### src/rtl/wb_async_pkg.sv
// Shared definitions for the async Wishbone bridge byte link.
// Imported by the host-side initiator (host_async) and the bridge-side controller.
//   state_e             : transaction FSM states
//   CmdWeBit            : position of the write flag in the command byte
//   CmdAdrWidth         : width of the register address field in the command byte
//   WriteAckByteDefault : response byte that signals a successful write
//   cmd_byte()          : builds {we, 3'b000, adr} for the command byte
package wb_async_pkg;

  typedef enum logic [1:0] {
    StIdle,
    StSendCmd,
    StSendData,
    StWaitResp
  } state_e;

  localparam int unsigned CmdWeBit    = 7;
  localparam int unsigned CmdAdrWidth = 4;

  localparam logic [7:0] WriteAckByteDefault = 8'h01;

  function automatic logic [7:0] cmd_byte(input logic                   we,
                                          input logic [CmdAdrWidth-1:0] adr);
    logic [7:0] b;
    b                  = '0;
    b[CmdWeBit]        = we;
    b[CmdAdrWidth-1:0] = adr;
    return b;
  endfunction

endpackage

### src/rtl/timeout_cnt.sv
// Response-timeout counter for host_async.
// Built only when HOST_ASYNC_TIMEOUT_EN is defined; otherwise this file is empty.
//   clk_i     : clock
//   rst_ni    : asynchronous active-low reset
//   clear_i   : synchronously return the count to zero (has priority)
//   enable_i  : advance the count by one
//   expired_o : count has reached Cycles-1
`ifdef HOST_ASYNC_TIMEOUT_EN
module timeout_cnt #(
  parameter int unsigned Cycles = 1000000
) (
  input  logic clk_i,
  input  logic rst_ni,
  input  logic clear_i,
  input  logic enable_i,
  output logic expired_o
);

  localparam int unsigned Width = (Cycles > 1) ? $clog2(Cycles) : 1;
  localparam logic [Width-1:0] Last = Width'(Cycles - 1);

  logic [Width-1:0] count_q, count_d;

  assign expired_o = (count_q == Last);

  // Saturate at the terminal value so a held enable never wraps back to zero.
  always_comb begin
    count_d = count_q;
    if (clear_i) begin
      count_d = '0;
    end else if (enable_i && !expired_o) begin
      count_d = count_q + Width'(1);
    end
  end

  always_ff @(posedge clk_i or negedge rst_ni) begin
    if (!rst_ni) begin
      count_q <= '0;
    end else begin
      count_q <= count_d;
    end
  end

endmodule
`endif

### src/rtl/host_async.sv
// Host-side initiator for the async Wishbone bridge byte link.
// Takes one read/write request at a time, sends the command byte (plus data byte for writes)
// on the TX byte stream, waits for a single response byte on RX and returns it.
// Optional feature macro: HOST_ASYNC_TIMEOUT_EN adds a response timeout of TimeoutCycles.
//   clk_i, rst_ni              : clock, asynchronous active-low reset
//   req_valid_i / req_ready_o  : request handshake; req_we_i, req_adr_i, req_dat_i
//   rsp_valid_o                : one-cycle response pulse with rsp_dat_o / rsp_err_o
//   tx_req_o / tx_ready_i      : byte toward serial TX (tx_data_o), held until accepted
//   rx_req_i / rx_data_i       : one-cycle received-byte strobe and its data
//   stray_o                    : one-cycle pulse for an RX byte nobody was waiting for
module host_async
  import wb_async_pkg::*;
#(
  parameter int unsigned TimeoutCycles = 1000000,
  parameter logic [7:0]  WriteAckByte  = WriteAckByteDefault
) (
  input  logic                   clk_i,
  input  logic                   rst_ni,
  input  logic                   req_valid_i,
  output logic                   req_ready_o,
  input  logic                   req_we_i,
  input  logic [CmdAdrWidth-1:0] req_adr_i,
  input  logic [7:0]             req_dat_i,
  output logic                   rsp_valid_o,
  output logic [7:0]             rsp_dat_o,
  output logic                   rsp_err_o,
  output logic                   tx_req_o,
  input  logic                   tx_ready_i,
  output logic [7:0]             tx_data_o,
  input  logic                   rx_req_i,
  input  logic [7:0]             rx_data_i,
  output logic                   stray_o
);

  state_e state_q, state_d;

  logic       we_q, we_d;
  logic [7:0] dat_q, dat_d;
  logic       tx_req_q, tx_req_d;
  logic [7:0] tx_data_q, tx_data_d;
  logic       rsp_valid_q, rsp_valid_d;
  logic [7:0] rsp_dat_q, rsp_dat_d;
  logic       rsp_err_q, rsp_err_d;
  logic       stray_q, stray_d;

  logic       tx_accept;
  logic       timeout_hit;

  // tx_req_q is always high in the send states, so tx_ready_i alone marks acceptance there.
  assign tx_accept = tx_req_q && tx_ready_i;

`ifdef HOST_ASYNC_TIMEOUT_EN
  logic timeout_expired;

  timeout_cnt #(
    .Cycles(TimeoutCycles)
  ) u_timeout_cnt (
    .clk_i    (clk_i),
    .rst_ni   (rst_ni),
    .clear_i  (state_q != StWaitResp),
    .enable_i (state_q == StWaitResp),
    .expired_o(timeout_expired)
  );

  // A byte arriving in the terminal cycle wins over the timeout.
  assign timeout_hit = timeout_expired && !rx_req_i;
`else
  logic unused_timeout_cycles;
  assign unused_timeout_cycles = ^TimeoutCycles;
  assign timeout_hit           = 1'b0;
`endif

  // State register.
  always_ff @(posedge clk_i or negedge rst_ni) begin
    if (!rst_ni) begin
      state_q <= StIdle;
    end else begin
      state_q <= state_d;
    end
  end

  // Next-state logic.
  always_comb begin
    state_d = state_q;
    unique case (state_q)
      StIdle: begin
        if (req_valid_i) begin
          state_d = StSendCmd;
        end
      end
      StSendCmd: begin
        if (tx_accept) begin
          state_d = we_q ? StSendData : StWaitResp;
        end
      end
      StSendData: begin
        if (tx_accept) begin
          state_d = StWaitResp;
        end
      end
      StWaitResp: begin
        if (rx_req_i || timeout_hit) begin
          state_d = StIdle;
        end
      end
      default: state_d = StIdle;
    endcase
  end

  // Output logic: ready is decoded from state, everything else is registered.
  always_comb begin
    req_ready_o = (state_q == StIdle);

    we_d        = we_q;
    dat_d       = dat_q;
    tx_req_d    = tx_req_q;
    tx_data_d   = tx_data_q;
    rsp_valid_d = 1'b0;
    rsp_dat_d   = rsp_dat_q;
    rsp_err_d   = rsp_err_q;
    // Includes a byte landing in the same cycle the last TX byte leaves.
    stray_d     = rx_req_i && (state_q != StWaitResp);

    unique case (state_q)
      StIdle: begin
        if (req_valid_i) begin
          we_d      = req_we_i;
          dat_d     = req_dat_i;
          tx_req_d  = 1'b1;
          tx_data_d = cmd_byte(req_we_i, req_adr_i);
        end
      end
      StSendCmd: begin
        if (tx_accept) begin
          if (we_q) begin
            tx_data_d = dat_q;
          end else begin
            tx_req_d = 1'b0;
          end
        end
      end
      StSendData: begin
        if (tx_accept) begin
          tx_req_d = 1'b0;
        end
      end
      StWaitResp: begin
        if (rx_req_i) begin
          rsp_valid_d = 1'b1;
          rsp_dat_d   = rx_data_i;
          rsp_err_d   = we_q && (rx_data_i != WriteAckByte);
        end else if (timeout_hit) begin
          rsp_valid_d = 1'b1;
          rsp_dat_d   = 8'hFF;
          rsp_err_d   = 1'b1;
        end
      end
      default: begin
        tx_req_d = 1'b0;
      end
    endcase
  end

  always_ff @(posedge clk_i or negedge rst_ni) begin
    if (!rst_ni) begin
      we_q        <= 1'b0;
      dat_q       <= '0;
      tx_req_q    <= 1'b0;
      tx_data_q   <= '0;
      rsp_valid_q <= 1'b0;
      rsp_dat_q   <= '0;
      rsp_err_q   <= 1'b0;
      stray_q     <= 1'b0;
    end else begin
      we_q        <= we_d;
      dat_q       <= dat_d;
      tx_req_q    <= tx_req_d;
      tx_data_q   <= tx_data_d;
      rsp_valid_q <= rsp_valid_d;
      rsp_dat_q   <= rsp_dat_d;
      rsp_err_q   <= rsp_err_d;
      stray_q     <= stray_d;
    end
  end

  assign tx_req_o    = tx_req_q;
  assign tx_data_o   = tx_data_q;
  assign rsp_valid_o = rsp_valid_q;
  assign rsp_dat_o   = rsp_dat_q;
  assign rsp_err_o   = rsp_err_q;
  assign stray_o     = stray_q;

endmodule

### config.mk
export PLATFORM = asap7
export DESIGN_NAME = host_async
export DESIGN_NICKNAME = d
export VERILOG_FILES = /design/src/rtl/wb_async_pkg.sv /design/src/rtl/timeout_cnt.sv /design/src/rtl/host_async.sv
export SDC_FILE = /design/constraint.sdc
export NUM_CORES = 1
export LEC_CHECK = 0
export BUFFER_PORTS_ARGS = -buffer_cell BUFx2_ASAP7_75t_R
export CAP_MARGIN = 20
export CORE_MARGIN = 0.75
export CORE_UTILIZATION = 57
export CORNER = BC
export DETAILED_ROUTE_END_ITERATION = 10
export GPL_TIMING_DRIVEN = 0
export PLACE_DENSITY = 0.86
export SLEW_MARGIN = 10
export SYNTH_ARGS = -nofsm -noshare
export SYNTH_HDL_FRONTEND = slang
export SYNTH_SLANG_ARGS = --single-unit
### constraint.sdc
# times in ps, capacitances in fF
create_clock -name clk_i -period 320 [get_ports clk_i]
set_input_delay 48 -clock clk_i [delete_from_list [all_inputs] [get_ports clk_i]]
set_output_delay 48 -clock clk_i [all_outputs]
set_load 2 [all_outputs]
==> impl_metrics.json, run 1 <==
{
  "dieHeight_um": 7.716,
  "antenna_cells": 0,
  "hold_buffers": 0,
  "clock_skew_ps": 2.266,
  "slew_headroom": 0.7047,
  "grt_pass1_vias": 1596,
  "tightestPinTransition_ps": 94.50,
  "synth_xor_area_frac": 0,
  "crit_arrival_ps": 165,
  "total_power_mw": 0.2342,
  "wl_per_cell_um": 1.423,
  "cp_num_buf_inv": 2,
  "die_w_um": 7.716,
  "drt-initial-drc-count": 34,
  "yosysMostFrequentCell": "DFFASRHQNx1",
  "synth_comb_area_leader": "compound AO/OA/AOI/OAI gates",
  "postCtsSetupBuffers": 0,
  "synth-simple-area-share": 0.1681,
  "num_rows": 22,
  "cts_tree": "built",
  "power_density_nw_per_um2": 8147,
  "vdd_drop_max_mv": 2.716,
  "htreeDepth": 2,
  "grt_max_degree": 32,
  "hold_path.class": "input port to flip-flop",
  "synth.area.top_cells": "DFFASRHQNx1 (53%), NOR2x1 (7.9%), AO21x1 (7.5%), INVx1 (5.6%), OA211x2 (3.2%)",
  "leakage_nw": 16.61,
  "grt_first_pass_wirelength_um": 661,
  "syn_area_per_cell_um2": 0.1449,
  "drt-vias-per-instance": 5.975,
  "ioPinCount": 47,
  "vias": 1667,
  "clockBufferDepth": 2,
  "grt_util_all_layers": 0.09071,
  "cpMostUsedCell": "BUFx2",
  "slowest_stage": "DFFASRHQNx1",
  "synthArstFlopShare": 1.000,
  "period_needed_ps": 212.6,
  "whs_ps": 21.57,
  "drive_gt1_frac": 0.3319,
  "syn2layout_area_growth_pct": 30.51,
  "cts-root-buf": "BUFx2",
  "place_congestion": 0.5179,
  "fin_ws_ps": 107.4,
  "synth_cells": 152,
  "fin_tns_setup_ps": 0,
  "worstSetupStartpointType": "flip-flop",
  "drc_errors": 0,
  "synth-main-ff-cell": "DFFASRHQNx1",
  "cpPeakStageDelay_ps": 62,
  "yosys-top-cells-count": "DFFASRHQNx1 (31), INVx1 (28), NOR2x1 (20)",
  "io_buffers": 46,
  "synth_cell_types": 23,
  "n_fill_cell": 179,
  "post-route-period-util": 0.6643,
  "cts_buffers": 5,
  "cp_cell_sequence": "BUFx2 -> AND2x2 -> BUFx2",
  "ant_nets": 0,
  "critical-path-top-delay-family": "flip-flops",
  "dpl_worst_slack_ps": 151.1,
  "synth-compound-area-share": 0.1972,
  "clock-sinks": 31,
  "slew_violations": 0,
  "fin_area_um2": 28.75,
  "syn_area_um2": 22.03,
  "first_pass_iters": 2,
  "maxCapViolations": 0,
  "start_util": 0.5972,
  "crit_path_max_fanout": 10,
  "outcome": "completed",
  "rsz0062_at_grt": "false",
  "finalNonFillerCells": 279,
  "grt_overflow_total": 0,
  "required_ps": 272,
  "place_hpwl_um": 306.3,
  "final_util": 0.7794,
  "core_area_um2": 36.89,
  "clock.fmax_mhz": 4704,
  "ys_seq_elements": 31,
  "dpl_cell_area_um2": 27.98,
  "place_inst": 272,
  "ys_seq_area_frac": 0.5334,
  "synth_top_area_share": 0.5334,
  "report.final.setup_viol": 0,
  "final_nets": 261,
  "synth_fa_ha_area_frac": 0,
  "worstSetupPathType": "flip-flop to output port",
  "dieArea_um2": 59.54,
  "cts_resized": 0,
  "synth_top_area_cell": "DFFASRHQNx1",
  "routed_wirelength_um": 397,
  "hold_viol_final": 0,
  "insertion_delay_ps": 37,
  "clkTransAtPathRegs_ps": 20,
  "cp-end-kind": "output port",
  "synth_warnings": 1
}
==> sequential cells by signal (all words and copies together) (netlist names) <==
name         flops
state_q          2
rsp_dat_o        8
we_q             1
dat_q            8
tx_data_o        8
tx_req_o         1
stray_o          1
rsp_valid_o      1
rsp_err_o        1
==> layout make-up <==
cell class	count	area, um2	area share
plain buffers	8	0.7873	0.02738
clock buffers	7	0.7727	0.02688
inverters	31	1.400	0.04868
multi-input cells	81	8.048	0.2799
flip-flops and latches	31	11.75	0.4087
well taps	44	1.283	0.04462
tie cells	31	1.356	0.04716
repair buffers	46	3.353	0.1166
==> kinds of logic (layout without fill, tap and decap cells) <==
group / count (synthesis) / in the layout
and+or+nand+nor: 41 / 41
buffers and inverters: 39 / 92
other: 1 / 31
AOI/OAI and AO/OA: 40 / 40
DFF: 31 / 31
==> path summary, 6_finish.rpt <==
| check | startpoint | slack [ps] | depth (start not counted) | end |
|---|---|---|---|---|
| worst max-delay path | state_q[1] | 107 | 3 | req_ready_o |
| worst min-delay path | req_dat_i[2] | 22 | 2 | dat_q[2] |
| worst max register to register | we_q | 153 | 5 | tx_data_o[1] |
| worst min register to register | tx_data_o[2] | 38 | 1 | tx_data_o[2] |
| max in group asynchronous | rst_ni | 276 | 1 | rsp_dat_o[7] |
| min in group asynchronous | rst_ni | 23 | 1 | dat_q[7] |
==> cells in the final DEF (no fill, tap or decap), types with 3 or more instances in the layout <==
cell         instances
TIEHIx1             31
NAND2x1              7
OR4x1                4
AO221x1              3
INVx1               28
INVx2                3
OA21x2               4
BUFx3                4
AND3x1               7
AO21x1              19
DFFASRHQNx1         31
OA211x2              6
NOR2x1              20
BUFx2               53
AOI22x1              4
==> worst register-to-register path, stage by stage (launching register included) <==
cell and delay [ps]:
DFFASRHQNx1 59, NOR2x1 14, AO32x1 26, BUFx6f 17, NAND2x2 15, AO22x2 23
==> where the power goes <==
part	switching, mW	internal [mW]
clock network	0.0475	0.0559
registers	0.0000650	0.112
logic	0.0115	0.00713
==> layer usage <==
metal,wire [um],track usage,share of wire,vias to the layer above
M1,-,-,-,627
M7,0,0,0,-
M2,130,0.1826,0.33,868
M6,0,0,0,0
M5,31,0.05714,0.078,0
M3,190,0.1735,0.48,130
M4,44,0.03772,0.11,42
Note: power is estimated with default switching activity, not from simulation.
==> run 2: changes to the inputs <==
Settings changed: CORE_UTILIZATION 57 to 48, PLACE_DENSITY 0.86 to 0.78.
Clock period 320 ps to 180 ps, I/O delays scaled along.
==> impl_metrics.json, run 2 (synthesis results as in run 1) <==
{
  "clockBufferDepth": 2,
  "final_nets": 272,
  "required_ps": 153,
  "num_rows": 24,
  "hold_depth": 2,
  "core_area_um2": 43.74,
  "crit_path_max_fanout": 10,
  "leakage_nw": 17.09,
  "die_w_um": 8.274,
  "syn2layout_area_growth_pct": 34.75,
  "cp-end-kind": "output port",
  "ff2ff_setup_slack_ps": 14,
  "fin_tns_setup_ps": 0,
  "drc_errors": 0,
  "start_util": 0.5037,
  "drive_gt1_frac": 0.3618,
  "io_buffers": 46,
  "hold_path.class": "input port to flip-flop",
  "grt_first_pass_wirelength_um": 673,
  "layout_commonest_cell": "BUFx2",
  "clock_skew_ps": 3.032,
  "tightestPinTransition_ps": 97.83,
  "grt_max_degree": 32,
  "m3_length_um": 188,
  "vdd_drop_max_mv": 3.702,
  "r2r-end": "dat_q[1]",
  "first_pass_iters": 4,
  "insertion_delay_ps": 37,
  "worst_hold_startpoint": "rx_data_i[2]",
  "vias": 1644,
  "dpl_cell_area_um2": 28.10,
  "outcome": "completed",
  "cts-root-buf": "BUFx2",
  "r2r_start": "state_q[1]",
  "switching_power_mw": 0.1065,
  "cts_tree": "built",
  "period_needed_ps": 169.8,
  "drt-initial-drc-count": 15,
  "ant_nets": 0,
  "fin_area_um2": 29.68,
  "multiInputGateArea_um2": 8.048,
  "dieHeight_um": 8.274,
  "wl_per_cell_um": 1.364,
  "clock-sinks": 31,
  "cellInternalPower_mw": 0.3154,
  "crit_arrival_ps": 143,
  "final_cell_mix": "BUFx2 (63), DFFASRHQNx1 (31), TIEHIx1 (31)",
  "seq_area_um2": 11.75,
  "worstSetupPathType": "flip-flop to output port",
  "grt_util_all_layers": 0.07864,
  "pwr-share-comb": 0.091,
  "post-route-period-util": 0.9432,
  "grt_overflow_total": 0,
  "cts_resized": 0,
  "grt_pass1_vias": 1560,
  "wl_m2_um": 151,
  "cts_buffers": 5,
  "clkTransAtPathRegs_ps": 21,
  "rsz0062_at_grt": "false",
  "power_density_nw_per_um2": 14210,
  "report.final.setup_viol": 0,
  "power_frac_seq": 0.473,
  "finalNonFillerCells": 294,
  "hold_end": "rsp_dat_o[2]",
  "p_clk_frac": 0.436,
  "worstSetupStartpointType": "flip-flop",
  "ioPinCount": 47,
  "antenna_cells": 0,
  "place_hpwl_um": 290.9,
  "r2r_cells": 6,
  "slew_violations": 0,
  "routed_wirelength_um": 401,
  "n_fill_cell": 243,
  "clock.fmax_mhz": 5890,
  "htreeDepth": 2,
  "hold_viol_final": 0,
  "dr_wl_m4_um": 33,
  "place_congestion": 0.5157,
  "total_power_mw": 0.4219,
  "dieArea_um2": 68.46,
  "maxCapViolations": 0,
  "slew_headroom": 0.6943,
  "drt-vias-per-instance": 5.592,
  "p_sw_frac": 0.2524,
  "place_inst": 276
}
## run 2: per-stage QoR
stage	hold slack (ps)	setup WS, ps	util
3_3_place_gp	38.51	15.80	0.6423
4_1_cts	0.001527	9.443	0.6687
6_report	1.724	10.23	0.6787
5_1_grt	-0.1563	3.908	0.6787
3_5_place_dp	38.73	16.58	0.6423
2_1_floorplan	10.10	22.87	-
## run 2: worst max-delay path by stage
stage                    to  cells past startpoint       start  slack [ps]
5_1_grt         req_ready_o                      3  state_q[1]           4
6_report        req_ready_o                      3  state_q[1]          10
3_3_place_gp   tx_data_o[1]                      5        we_q          16
2_1_floorplan  tx_data_o[1]                      5        we_q          23
3_5_place_dp   tx_data_o[1]                      5        we_q          17
4_1_cts         req_ready_o                      3  state_q[1]           9
## run 2: per-layer routing
layer	track usage	up-vias	share of wire
M1	-	649	-
M2	0.1720	869	0.38
M3	0.1418	89	0.47
M4	0.03690	37	0.082
M5	0.03821	0	0.070
M6	0	0	0
M7	0	-	0
## run 2: critical path, stage by stage (launching register included)
cell	delay (ps)
DFFASRHQNx1	47
BUFx2	26
AND2x2	18
BUFx2	15
## run 2: power by group through the flow
stage                     Sequential [mW]  Clock [mW]  Combinational (mW)
after floorplan                     0.206           0              0.0125
after global placement              0.206           0              0.0329
after detailed placement            0.206           0              0.0331
after CTS                           0.199       0.188              0.0355
after global routing                0.199       0.196              0.0411
final                               0.199       0.184              0.0385
## run 2: timing repair
item	CTS	global route
hold buffers	5	6
endpoints found under the setup margin	1	0
setup buffers	1	0
endpoints found under the hold margin	5	6
## run 2: area by class of cell
class / count / area share
Inverter: 31 / 0.04715
Clock buffer: 7 / 0.02603
Multi-Input combinational cell: 81 / 0.2711
Buffer: 7 / 0.02407
Sequential cell: 31 / 0.3959
Timing Repair Buffer: 58 / 0.1429
Tap cell: 48 / 0.04715
Tie cell: 31 / 0.04568
==> run 3: changes to the inputs <==
Settings changed: CORE_UTILIZATION 48 to 30, PLACE_DENSITY 0.78 to unset, REMOVE_ABC_BUFFERS set to 1.
==> impl_metrics.json, run 3 (synthesis results as in run 1) <==
{
  "outcome": "completed",
  "tightestPinTransition_ps": 111.7,
  "wl_per_cell_um": 1.314,
  "die_w_um": 10.07,
  "report.final.setup_viol": 0,
  "dr_wl_m4_um": 37,
  "htreeDepth": 2,
  "post-route-period-util": 0.9494,
  "wl_m2_um": 161,
  "grt_overflow_total": 0,
  "crit_arrival_ps": 196,
  "dpl_worst_slack_ps": -50.08,
  "place_hpwl_um": 282.2,
  "fin_ws_ps": 9.100,
  "cts_tree": "built",
  "core_area_um2": 71.41,
  "seq_area_um2": 11.75,
  "leakage_nw": 17.48,
  "rsz0062_at_grt": "false",
  "clock.fmax_mhz": 5851,
  "hold_depth": 2,
  "dieArea_um2": 101.4,
  "ff2ff_setup_slack_ps": 9,
  "m3_length_um": 189,
  "drc_errors": 0,
  "power_density_nw_per_um2": 13810,
  "maxCapViolations": 0,
  "fin_tns_setup_ps": 0,
  "crit_path_max_fanout": 18,
  "worstSetupStartpointType": "flip-flop",
  "vdd_drop_max_mv": 3.684,
  "drt-vias-per-instance": 5.249,
  "grt_pass1_vias": 1582,
  "layout_commonest_cell": "BUFx2",
  "grt_max_degree": 32,
  "hold_viol_final": 0,
  "cts-root-buf": "BUFx2",
  "clock-sinks": 31,
  "drt-initial-drc-count": 43,
  "place_congestion": 0.5013,
  "final_cell_mix": "BUFx2 (62), DFFASRHQNx1 (31), TIEHIx1 (31)",
  "cp-end-kind": "flip-flop",
  "n_fill_cell": 420,
  "first_pass_iters": 2,
  "slew_violations": 0,
  "vias": 1622,
  "clkTransAtPathRegs_ps": 21,
  "cts_buffers": 5,
  "slew_headroom": 0.6510,
  "worstSetupPathType": "flip-flop to flip-flop",
  "antenna_cells": 0,
  "drive_gt1_frac": 0.3725,
  "hold_end": "we_q",
  "r2r-end": "dat_q[1]",
  "syn2layout_area_growth_pct": 36.93,
  "worst_hold_startpoint": "req_we_i",
  "clockBufferDepth": 2,
  "grt_util_all_layers": 0.05260,
  "grt_first_pass_wirelength_um": 669,
  "period_needed_ps": 170.9,
  "num_rows": 31,
  "start_util": 0.3085,
  "io_buffers": 46,
  "dieHeight_um": 10.07,
  "finalNonFillerCells": 309,
  "final_util": 0.4224,
  "r2r_cells": 3,
  "ioPinCount": 47,
  "place_inst": 282,
  "insertion_delay_ps": 37,
  "routed_wirelength_um": 406,
  "multiInputGateArea_um2": 8.077,
  "required_ps": 205,
  "ant_nets": 0,
  "hold_path.class": "input port to flip-flop",
  "fin_area_um2": 30.17,
  "r2r_start": "state_q[0]",
  "final_nets": 272,
  "clock_skew_ps": 3.562,
  "dpl_cell_area_um2": 27.72
}
run 3: routing by layer:
layer,global-route usage,up-vias,share of wire
M4,0.02355,30,0.091
M5,0.02371,0,0.042
M2,0.1101,857,0.40
M1,-,650,-
M7,0,-,0
M6,0,0,0
M3,0.1011,85,0.47
run 3: layout make-up:
class                           instances  area share
Clock buffer                            8     0.02610
Timing Repair Buffer                   65      0.1653
Tie cell                               31     0.04495
Sequential cell                        31      0.3896
Multi-Input combinational cell         81      0.2678
Inverter                               31     0.04640
Tap cell                               62     0.05993
run 3: worst max-delay path by stage:
stage                          start            to  cells after the start  slack (ps)
final                     state_q[0]      dat_q[1]                      3           9
after global placement    state_q[0]  rsp_dat_o[1]                      4         -50
after floorplan           state_q[0]  rsp_dat_o[0]                      4         -25
after detailed placement  state_q[0]     rsp_err_o                      4         -50
after global routing      state_q[0]      dat_q[4]                      4           5
after CTS                 state_q[0]  tx_data_o[1]                      5           3
run 3: where the power goes:
part | switching, mW | internal, mW
Sequential | 0.000120 | 0.199
Combinational | 0.0213 | 0.0154
Clock | 0.0865 | 0.0940
Total | 0.108 | 0.309
run 3: worst max-delay path, stage by stage (launching register included):
cell         delay (ps)
DFFASRHQNx1          47
BUFx6f               18
AND3x1               63
OA21x2               29
run 3: metrics by stage:
step | total power [mW] | hold slack [ps]
after global placement | 0.2379 | 38.62
after detailed placement | 0.2379 | 38.92
after global routing | 0.4302 | 0.2094
final | 0.4165 | 2.550
after CTS | 0.4187 | 0.002661
after floorplan | 0.2170 | 10.10
run 3: repair_timing:
action	4_1_cts	5_1_grt
setup buffers	9	0
pin swaps	0	0
endpoints found under the hold margin	6	4
resized for setup	1	1
endpoints found under the setup margin	30	1
hold buffers	6	4
